### src/rtl/rv32i_pkg.sv
// Shared rv32i core definitions: fetch FSM states, fetch fault codes and the canonical NOP.
package rv32i_pkg;

  typedef enum logic [2:0] {
    ST_IDLE  = 3'd0,
    ST_REQ   = 3'd1,
    ST_WAIT  = 3'd2,
    ST_DRAIN = 3'd3,
    ST_HOLD  = 3'd4
  } fetch_state_e;

  localparam logic [1:0] FETCH_OK       = 2'd0;
  localparam logic [1:0] FETCH_MISALIGN = 2'd1;
  localparam logic [1:0] FETCH_TIMEOUT  = 2'd2;

  // addi x0, x0, 0
  localparam logic [31:0] RV32I_NOP = 32'h0000_0013;

endpackage

### src/rtl/instruction_fetch_port.sv
// Fetch stage: reads the word at the current PC over a req/gnt + rvalid bus and hands it to
// decode on valid/ready, with flush, misaligned-PC and bus-timeout handling.
module instruction_fetch_port
  import rv32i_pkg::*;
#(
  parameter int unsigned TIMEOUT_CYCLES = 255,
  parameter logic [31:0] NOP_INSTR      = RV32I_NOP
) (
  input  logic        clk,
  input  logic        reset,
  input  logic [31:0] pc,
  input  logic [31:0] pc_plus4,
  input  logic        fetch_start,
  input  logic        flush,
  output logic        imem_req,
  output logic [31:0] imem_addr,
  input  logic        imem_gnt,
  input  logic        imem_rvalid,
  input  logic [31:0] imem_rdata,
  output logic        instr_valid,
  input  logic        instr_ready,
  output logic [31:0] instr,
  output logic [31:0] instr_pc,
  output logic [31:0] instr_pc_plus4,
  output logic [1:0]  fetch_fault,
  output logic        busy
);

  localparam int CNT_RAW = $clog2(TIMEOUT_CYCLES + 1);
  localparam int CNT_W   = (CNT_RAW > 8) ? CNT_RAW : 8;
  localparam logic [CNT_W-1:0] CNT_LAST = CNT_W'(TIMEOUT_CYCLES - 1);

  fetch_state_e     state;
  fetch_state_e     state_nxt;
  logic [CNT_W-1:0] wait_cnt;
  logic             timed_out;
  logic             start_ok;
  logic             misaligned;

  // >= rather than == so a flush that lands on the last WAIT cycle still times out in DRAIN.
  assign timed_out  = (wait_cnt >= CNT_LAST);
  assign start_ok   = fetch_start && !flush;
  assign misaligned = (pc[1:0] != 2'b00);

  always_comb begin
    state_nxt = state;
    unique case (state)
      ST_IDLE:  if (start_ok) state_nxt = misaligned ? ST_HOLD : ST_REQ;
      ST_REQ: begin
        if (imem_gnt)   state_nxt = flush ? ST_DRAIN : ST_WAIT;
        else if (flush) state_nxt = ST_IDLE;
      end
      ST_WAIT: begin
        if (imem_rvalid)    state_nxt = flush ? ST_IDLE : ST_HOLD;
        else if (flush)     state_nxt = ST_DRAIN;
        else if (timed_out) state_nxt = ST_HOLD;
      end
      ST_DRAIN: if (imem_rvalid || timed_out) state_nxt = ST_IDLE;
      ST_HOLD:  if (flush || instr_ready) state_nxt = ST_IDLE;
      default:  state_nxt = ST_IDLE;
    endcase
  end

  // Outputs are registered straight from the next state so they line up with the state register.
  always_ff @(posedge clk) begin
    if (reset) begin
      state          <= ST_IDLE;
      imem_req       <= 1'b0;
      imem_addr      <= '0;
      instr_valid    <= 1'b0;
      instr          <= NOP_INSTR;
      instr_pc       <= '0;
      instr_pc_plus4 <= 32'd4;
      fetch_fault    <= FETCH_OK;
      busy           <= 1'b0;
      wait_cnt       <= '0;
    end else begin
      state       <= state_nxt;
      imem_req    <= (state_nxt == ST_REQ);
      instr_valid <= (state_nxt == ST_HOLD);
      busy        <= (state_nxt != ST_IDLE);

      if (state == ST_REQ) begin
        wait_cnt <= '0;
      end else if ((state == ST_WAIT || state == ST_DRAIN) && (wait_cnt != '1)) begin
        wait_cnt <= wait_cnt + 1'b1;
      end

      if (state == ST_IDLE && start_ok) begin
        instr_pc       <= pc;
        instr_pc_plus4 <= pc_plus4;
        if (misaligned) begin
          instr       <= NOP_INSTR;
          fetch_fault <= FETCH_MISALIGN;
        end else begin
          imem_addr   <= {pc[31:2], 2'b00};
          fetch_fault <= FETCH_OK;
        end
      end

      if (state == ST_WAIT && !flush) begin
        if (imem_rvalid) begin
          instr       <= imem_rdata;
          fetch_fault <= FETCH_OK;
        end else if (timed_out) begin
          instr       <= NOP_INSTR;
          fetch_fault <= FETCH_TIMEOUT;
        end
      end
    end
  end

endmodule

### config.mk
export PLATFORM = asap7
export DESIGN_NAME = instruction_fetch_port
export DESIGN_NICKNAME = d
export VERILOG_FILES = /design/src/rtl/rv32i_pkg.sv /design/src/rtl/instruction_fetch_port.sv
export SDC_FILE = /design/constraint.sdc
export NUM_CORES = 1
export LEC_CHECK = 0
export BUFFER_PORTS_ARGS = -buffer_cell BUFx2_ASAP7_75t_R
export CORE_MARGIN = 1
export CORE_UTILIZATION = 29
export CORNER = BC
export CTS_CLUSTER_SIZE = 24
export DETAILED_ROUTE_END_ITERATION = 16
export HOLD_SLACK_MARGIN = 10.0
export PLACE_DENSITY = 0.55
export SYNTH_ARGS = -nofsm -noshare
export SYNTH_HDL_FRONTEND = slang
export SYNTH_SLANG_ARGS = --single-unit
### constraint.sdc
# times in ps, capacitances in fF
create_clock -name clk -period 324 [get_ports clk]
set_clock_uncertainty 20 [all_clocks]
set_input_delay 64.8 -clock clk [delete_from_list [all_inputs] [get_ports clk]]
set_output_delay 64.8 -clock clk [all_outputs]
set_load 5 [all_outputs]
==> results.md, run 1 <==
* Peak VDD IR at about 0.0046 V
* Vias in the first global route at approximately 6.4k
* Setup crit end kind: flop
* GPL Wtd Cong at 0.544
* Critical Path Fanout Max at 67
* # DRC at 0
* # setup viols final at 0
* Port Buffer Count at approximately 230
* Worst path slowest cell: DFFHQNx1
* Ys Warns at 1
* Max-cap viol count at 0
* Largest net degree at the start of global routing at 68
* Fraction of registers with async set/reset at 0%
* Crit path required time at 363 ps
* CTS root buffer: BUFx4
* Area Overhead vs Synth at 34.6%
* Cell Area, Synth at around 87 sq um
* Die W at between 15 and 20 um
* F_max at 3.98 GHz
* Worst-Skew Late Latency at roughly 63 ps
* Post-synthesis cell count at 688
* Final nets at about 1.1k
* Power Density at 14000 nW/um^2
* GRT overflow at 0
* Status: finished clean
* CTS clk-pin slew, worst paths at ~15 ps
* Seq cells post-synth at ~140
* Max_slew headroom at 59.0%
* Sink Count at about 140
* Number of cell rows at 63
* Final hold vios at 0
* Avg Inst Size Synth at approximately 0.13 sq um
* Sequential area share after synthesis at 47.1%
* Core area at 294 sq um
* All-layer global routing usage at roughly 7.1%
* Worst-path cell chain: NAND2x1 -> OR3x1 -> BUFx6f -> OR2x2 -> OA211x2
* Layout cell share with drive strength beyond 1 at around three fifths
* CTS tree: built
* Per-cell routed wire length at just under 2 um
* Vias at 6848
* Clock H-tree levels at 4
* Max incr delay on CP at between 60 and 70 ps
* Starting Density at just under 30%
* Ant diodes at 0
* Number of I/O pins at ~240
* Vias per cell at between 6 and 7
* Antenna-violating nets left at 0
* Number of buffers created by CTS at 17
* First-pass GRT wire length at about 3400 um
* CP top delay family: simple AND/OR/NAND/NOR gates
* DRT iter0 DRCs at 157
* PostCTS Resize Cnt at 0
* Actual slew at the worst max-slew pin at about 130 ps
* Die H at between 15 and 20 um
* CTS max path bufs at 2
* Slew Viols, Final at 0
* Fin Setup TNS at 0 ps
* Worst hold-check path type: input pin to flop
* Leakage at approximately 0.078 uW
* Die area at approximately 370 sq um
* Crit path kind: flop to flop
* Distinct cells, synth at 31
* CP startpoint kind: flop
* Crit path buf inv count at 1
* WP data arrival at between 200 and 300 ps
* Unrepaired setup endpoints after global routing: false
* Routed WL at ~2200 um
* Min Tclk post-route at about 250 ps
* Iteration count of the initial detailed-routing pass at 3
* HPWL after detailed placement at between 1500 and 2000 um
* Fillers at between 1k and 1.5k
* Final core utilization at around two fifths
* Final Cycle Share at between 70% and 80%
* Top FF cell, synth: DFFHQNx1
-- repair_timing --
action | in CTS | in global routing
hold buffers | 70 | 7
endpoints found under the hold margin | 67 | 7
setup buffers | 0 | 0
-- stage by stage --
stage          area, sq um  setup WS (ps)  power [uW]  instances  hold WS [ps]
5_1_grt                118           68.8        1690       1115          10.6
2_1_floorplan         87.4           97.8         880        689          18.0
3_3_place_gp           105           78.9         953       1006          20.3
4_1_cts                117           74.7        1660       1108          10.7
3_5_place_dp           105           77.1         953       1006          19.7
6_report               118           72.4        1650       1115          14.3
-- worst reg2reg max path, stage by stage (launching register included) --
cell and delay [ps]:
DFFHQNx1 65, NAND2x1 17, OR3x1 25, BUFx6f 21, OR2x2 74, OA211x2 26
-- layer usage --
| layer | up-vias | track usage (%) | wire (um) |
|---|---|---|---|
| M4 | 130 | 3.15 | 227 |
| M5 | 0 | 2.90 | 131 |
| M3 | 405 | 12.7 | 954 |
| M1 | 2803 | - | - |
| M2 | 3510 | 16.4 | 902 |
| M7 | - | 0 | 0 |
| M6 | 0 | 0 | 0 |
-- cells in the mapped netlist (6+ instances only) --
library cell | count | share of area, %
BUFx3 | 7 | 0.70
AND2x2 | 37 | 3.7
OAI21x1 | 6 | 0.80
OA211x2 | 96 | 13
INVx1 | 141 | 7.1
NOR2x1 | 9 | 0.90
NAND2x1 | 37 | 3.7
BUFx2 | 43 | 3.6
AND4x1 | 32 | 3.7
AND3x1 | 8 | 0.80
OA21x2 | 31 | 3.6
DFFHQNx1 | 141 | 47
OR2x2 | 63 | 6.3
-- registers in the layout (all words and copies together), names as in the netlist --
register        flops
busy                1
fetch_fault         2
imem_addr          30
imem_req            1
instr              32
instr_pc           32
instr_pc_plus4     32
instr_valid         1
state               2
wait_cnt            8
-- cell type report --
| cell class | instances | area, sq um | share of cell area (%) |
|---|---|---|---|
| sequential | 141 | 41.1 | 35.0 |
| multi-input combinational | 351 | 35.7 | 30.4 |
| timing repair buffer | 322 | 23.9 | 20.3 |
| inverter | 141 | 6.18 | 5.26 |
| tap | 126 | 3.67 | 3.13 |
| clock buffer | 18 | 3.60 | 3.06 |
| clock inverter | 14 | 3.31 | 2.81 |
| tie | 2 | 0.0875 | 0.0744 |
-- report_power, final --
part | switching (uW) | leakage, uW | total [uW] | internal (uW)
combinational | 130 | 0.0498 | 246 | 116
sequential | 11.3 | 0.0229 | 706 | 694
clock | 343 | 0.00487 | 697 | 354
total | 484 | 0.0776 | 1650 | 1160
-- worst paths after layout --
kind | start | end | slack, ps | depth (start not counted)
max | state[1] | instr_pc_plus4[22] | 72 | 5
max reg2reg | state[1] | instr_pc_plus4[22] | 72 | 5
min | pc[25] | imem_addr[25] | 14 | 3
min reg2reg | wait_cnt[7] | wait_cnt[7] | 20 | 1
-- cells by family (layout without fill, tap and decap cells) --
group                     Yosys count  after routing  share of synthesized area [%]
and+or+nand+nor                   207            207                           21.8
buffers and inverters             195            495                           12.0
AOI/OAI and AO/OA                 142            142                           18.7
DFF                               141            141                           47.1
xor gates and xnor gates            2              2                          0.367
other                               1              2                         0.0501
-- cell usage in the layout, fill, tap and decap left out, types with 3 or more instances in the layout --
| master | Yosys | layout |
|---|---|---|
| OA21x2 | 31 | 31 |
| BUFx10 | 0 | 16 |
| INVx1 | 141 | 140 |
| AND2x2 | 37 | 37 |
| BUFx3 | 7 | 8 |
| NOR2x1 | 9 | 9 |
| CKINVDCx6p67 | 0 | 4 |
| AO21x1 | 4 | 4 |
| AND3x1 | 8 | 8 |
| BUFx6f | 4 | 4 |
| OR2x2 | 63 | 63 |
| OR4x1 | 5 | 4 |
| BUFx2 | 43 | 310 |
| DFFHQNx1 | 141 | 141 |
| NAND2x1 | 37 | 37 |
| AND4x1 | 32 | 32 |
| AND4x2 | 3 | 3 |
| OR3x1 | 5 | 5 |
| OAI21x1 | 6 | 6 |
| OA211x2 | 96 | 96 |
(Power assumes the default switching activity.)
==> run 2, diff against run 1 <==
--- a/config.mk
+++ b/config.mk
@@ -12,7 +12,7 @@
 export CTS_CLUSTER_SIZE = 24
 export DETAILED_ROUTE_END_ITERATION = 16
 export HOLD_SLACK_MARGIN = 10.0
-export PLACE_DENSITY = 0.55
+export PLACE_DENSITY = 0.57
 export SYNTH_ARGS = -nofsm -noshare
 export SYNTH_HDL_FRONTEND = slang
 export SYNTH_SLANG_ARGS = --single-unit
==> constraint.sdc (replaced) <==
# times in ps, capacitances in fF
create_clock -name clk -period 230 [get_ports clk]
set_clock_uncertainty 20 [all_clocks]
set_input_delay 46 -clock clk [delete_from_list [all_inputs] [get_ports clk]]
set_output_delay 46 -clock clk [all_outputs]
set_load 5 [all_outputs]
==> results.md, run 2 (same netlist as run 1, synthesis figures left out) <==
* # setup viols final at 0
* Worst hold-check path type: input pin to flop
* Min Tclk post-route at about 220 ps
* CTS root buffer: BUFx4
* Max-cap viol count at 0
* Ant diodes at 0
* Iteration count of the initial detailed-routing pass at 3
* Crit path required time at around 160 ps
* Max_slew headroom at between 70% and 80%
* F_max at between 4 and 5 GHz
* CP startpoint kind: flop
* Vias in the first global route at between 7k and 8k
* Final Non-Filler Cells at around 1.3k
* GRT overflow at 0
* R2r worst-path depth at 7
* First-pass GRT wire length at roughly 3600 um
* Clock H-tree levels at 4
* Regs by FF count: instr x32, instr_pc x32, instr_pc_plus4 x32
* Final hold vios at 0
* Antenna-violating nets left at 0
* Final hold slack at roughly 12 ps
* WHS Endpoint: instr_pc[19]
* Number of cell rows at 63
* CTS max path bufs at 2
* HPWL after detailed placement at about 1500 um
* Core area at around 290 sq um
* Worst Min Path Start: pc[19]
* Per-cell routed wire length at 1.80 um
* WP data arrival at ~160 ps
* All-layer global routing usage at roughly 7.4%
* Final Cycle Share at just under 100%
* Largest net degree at the start of global routing at 51
* Number of buffers created by CTS at 17
* Die H at ~19 um
* Critical Path Fanout Max at 8
* DRT iter0 DRCs at 198
* Slew Viols, Final at 0
* Number of I/O pins at around 240
* Worst r2r src: instr_valid
* DP Area at about 110 sq um
* Crit path kind: flop to output pin
* Starting Density at approximately 30%
* Actual slew at the worst max-slew pin at between 80 and 90 ps
* Reg2reg setup slack at approximately 13 ps
* Peak VDD IR at ~0.0054 V
* Routed WL at about 2300 um
* Unrepaired setup endpoints after global routing: false
* Worst-Skew Late Latency at roughly 63 ps
* GPL Wtd Cong at around 0.56
* Leakage at slightly below 0.09 uW
* Power Density at ~19000 nW/um^2
* CTS clk-pin slew, worst paths at between 15 and 20 ps
* CTS tree: built
* Design Area, Final at about 130 sq um
* Most frequent cells in the layout: BUFx2 (472), DFFHQNx1 (141), INVx1 (140)
* Hold path cells at 4
* Layout cell share with drive strength beyond 1 at between 60% and 70%
* Setup crit end kind: output pin
* Die W at approximately 19 um
* Sink Count at between 100 and 150
* Status: finished clean
* # DRC at 0
* Fin Setup TNS at 0 ps
* Die area at 375 sq um
* Area Overhead vs Synth at 50.2%
* Placed cells at about 1.0k
* Vias at about 7.7k
* Port Buffer Count at between 200 and 250
* Final nets at 1253
* Most common cell after layout, fill and taps aside: BUFx2
* Worst reg2reg path endpoint: imem_addr[24]
* Vias per cell at between 5 and 6
run 2: cell types whose count changed in the layout (fill, tap and decap cells not counted), sizes merged:
| cell | before | now |
|---|---|---|
| BUF | 340 | 515 |
| CKINVDC | 8 | 7 |
run 2: metal layers:
| metal | GRT usage, % | wire [um] | vias up |
|---|---|---|---|
| M1 | - | - | 3151 |
| M2 | 16.1 | 919 | 3956 |
| M3 | 14.3 | 1060 | 421 |
| M4 | 3.00 | 218 | 138 |
| M5 | 2.90 | 125 | 0 |
| M6 | 0 | 0 | 0 |
| M7 | 0 | 0 | - |
run 2: area by class of cell:
type | count | area, sq um
inverters | 141 | 6.18
clock inverters | 13 | 3.00
fillers | 1478 | 163
well taps | 126 | 3.67
clock buffers | 19 | 4.24
tie cells | 2 | 0.0875
flip-flops and latches | 141 | 41.1
multi-input cells | 351 | 35.7
repair buffers | 496 | 37.2
run 2: how the worst max path moves through the flow:
stage	cells past startpoint	from	endpoint
2_1_floorplan	5	wait_cnt[4]	instr[0]
3_5_place_dp	6	pc[0]	imem_addr[24]
5_1_grt	3	instr_valid	instr_valid
6_report	3	instr_valid	instr_valid
4_1_cts	3	instr_valid	instr_valid
3_3_place_gp	6	pc[0]	imem_addr[30]
run 2: stage by stage:
step	util (%)	total power [uW]	worst slack (ps)
global route	44.6	2520	0.757
floorplan	-	1240	20.4
finish	44.6	2460	8.95
detailed placement	36.2	1350	11.1
global placement	36.2	1350	12.2
CTS	43.9	2470	1.91
run 2: power breakdown:
group	switching, uW	internal, uW	leakage, uW
registers	15.4	979	0.0229
logic	198	208	0.0601
clock network	484	580	0.00545
total	697	1770	0.0885
run 2: repair_timing:
action	4_1_cts	5_1_grt
setup buffers	0	1
resized for setup	0	1
endpoints found under the setup margin	0	1
hold buffers	210	30
hold endpoints to repair	135	19
run 2: worst max-delay path, stage by stage, from the launching register on:
cell and delay (ps):
DFFHQNx1 39, BUFx3 20, INVx1 13, BUFx3 19
==> run 3, diff against run 2 <==
--- a/config.mk
+++ b/config.mk
@@ -13,6 +13,7 @@
 export DETAILED_ROUTE_END_ITERATION = 16
 export HOLD_SLACK_MARGIN = 10.0
 export PLACE_DENSITY = 0.57
+export RECOVER_POWER = 50
 export SYNTH_ARGS = -nofsm -noshare
 export SYNTH_HDL_FRONTEND = slang
 export SYNTH_SLANG_ARGS = --single-unit
==> results.md, run 3 (same netlist as run 1, synthesis figures left out) <==
* Status: finished clean
* Antenna-violating nets left at 0
* Clock H-tree levels at 4
* GPL Wtd Cong at between 0.5 and 0.6
* CTS max path bufs at 2
* Worst-Skew Late Latency at around 63 ps
* # DRC at 0
* Vias in the first global route at roughly 7.4k
* CP startpoint kind: flop
* Crit path required time at about 260 ps
* Most frequent cells in the layout: BUFx2 (475), DFFHQNx1 (141), INVx1 (140)
* Regs by FF count: instr x32, instr_pc x32, instr_pc_plus4 x32
* Worst-path cell chain: BUFx2 -> NAND2x1 -> OR4x1 -> BUFx3 -> NAND2x1 -> OA211x2 -> BUFx2
* GRT overflow at 0
* Layout cell share with drive strength beyond 1 at approximately 66%
* First-pass GRT wire length at between 3000 and 4000 um
* Largest net degree at the start of global routing at between 50 and 60
* Max-cap viol count at 0
* Hold path cells at 5
* Worst Min Path Start: instr_ready
* Number of buffers created by CTS at 17
* Die H at between 15 and 20 um
* Final core utilization at about 45%
* CTS clk-pin slew, worst paths at approximately 14 ps
* Routed WL at 2330 um
* R2r worst-path depth at 7
* Peak VDD IR at 0.00608 V
* Per-cell routed wire length at approximately 1.8 um
* CTS root buffer: BUFx4
* Final hold vios at 0
* # setup viols final at 0
* Number of I/O pins at ~240
* Core area at 294 sq um
* Die area at 375 sq um
* Sink Count at 141
* Vias per cell at ~6.0
* Max_slew headroom at ~75%
* Worst reg2reg path endpoint: imem_addr[24]
* Min Tclk post-route at roughly 220 ps
* Slew Viols, Final at 0
* Power Density at 18800 nW/um^2
* Final Non-Filler Cells at approximately 1.3k
* M3 WL at about 1100 um
* Area Overhead vs Synth at 50.1%
* Unrepaired setup endpoints after global routing: false
* DRT iter0 DRCs at slightly above 200
* CTS tree: built
* HPWL after detailed placement at approximately 1500 um
* WHS Endpoint: instr_valid
* Worst hold-check path type: input pin to flop
* Reg2reg setup slack at between 6 and 7 ps
* Max incr delay on CP at around 44 ps
* Final nets at ~1.3k
* Starting Density at 29.7%
* Leakage at 0.0882 uW
* Placed cells at roughly 1.0k
* Actual slew at the worst max-slew pin at between 70 and 80 ps
* Critical Path Fanout Max at 16
* Crit path kind: flop to flop
* F_max at approximately 4.5 GHz
* Die W at a little under 20 um
* Worst r2r src: instr_valid
* WP data arrival at about 260 ps
* WL M2 at 915 um
* Setup crit end kind: flop
* Final Cycle Share at 97.0%
* Iteration count of the initial detailed-routing pass at 3
* Most common cell after layout, fill and taps aside: BUFx2
* Vias at 7701
* Port Buffer Count at ~230
* Ant diodes at 0
* Number of cell rows at 63
* Fin Setup TNS at 0 ps
* All-layer global routing usage at between 7 and 8%
* Worst path slowest cell: OR4x1
* Wire length on M4 at between 200 and 250 um
run 3: worst max path at each step:
stage | from | endpoint | cells past startpoint
after floorplan | wait_cnt[4] | instr[0] | 5
after global placement | pc[0] | imem_addr[30] | 6
after detailed placement | pc[0] | imem_addr[24] | 6
after CTS | instr_valid | instr_valid | 3
after global routing | instr_valid | imem_addr[29] | 7
final | instr_valid | imem_addr[24] | 7
run 3: metal layers:
metal	part of all wire, %	GRT usage, %
M2	39	16.1
M3	46	14.3
M4	9.3	3.00
M5	5.4	2.90
M6	0	0
M7	0	0
run 3: area by class of cell:
| class | count | area (sq um) |
|---|---|---|
| flip-flops and latches | 141 | 41.1 |
| fillers | 1480 | 163 |
| inverters | 141 | 6.18 |
| clock buffers | 19 | 4.24 |
| clock inverters | 13 | 3.00 |
| tie cells | 2 | 0.0875 |
| well taps | 126 | 3.67 |
| repair buffers | 496 | 37.1 |
| multi-input cells | 351 | 35.7 |
run 3: timing repair:
action                                  CTS  global route
endpoints found under the setup margin    0             1
hold buffers                            210            30
endpoints found under the hold margin   135            19
gates resized for setup                   0             1
setup buffers                             0             1
run 3: worst max-delay path: cells and delay by family (launching register included):
family,cells,cell delay (ps)
AO/OA/AOI/OAI,1,20
buffers and inverters,3,61
AND/OR/NAND/NOR,3,69
flip-flops,1,40
run 3: report_power, final:
| group | internal (uW) | switching [uW] | leakage [uW] |
|---|---|---|---|
| clock | 580 | 484 | 0.00545 |
| combinational | 207 | 198 | 0.0598 |
| sequential | 979 | 15.4 | 0.0229 |
run 3: through the flow:
stage	worst slack, ps	instance area [sq um]	total power [uW]	hold WS [ps]
2_1_floorplan	20.4	87.4	1240	18.0
3_3_place_gp	12.2	106	1350	20.7
3_5_place_dp	11.1	106	1350	20.0
4_1_cts	1.91	129	2470	-2.67
5_1_grt	0.432	131	2520	10.1
6_report	7.00	131	2460	12.5
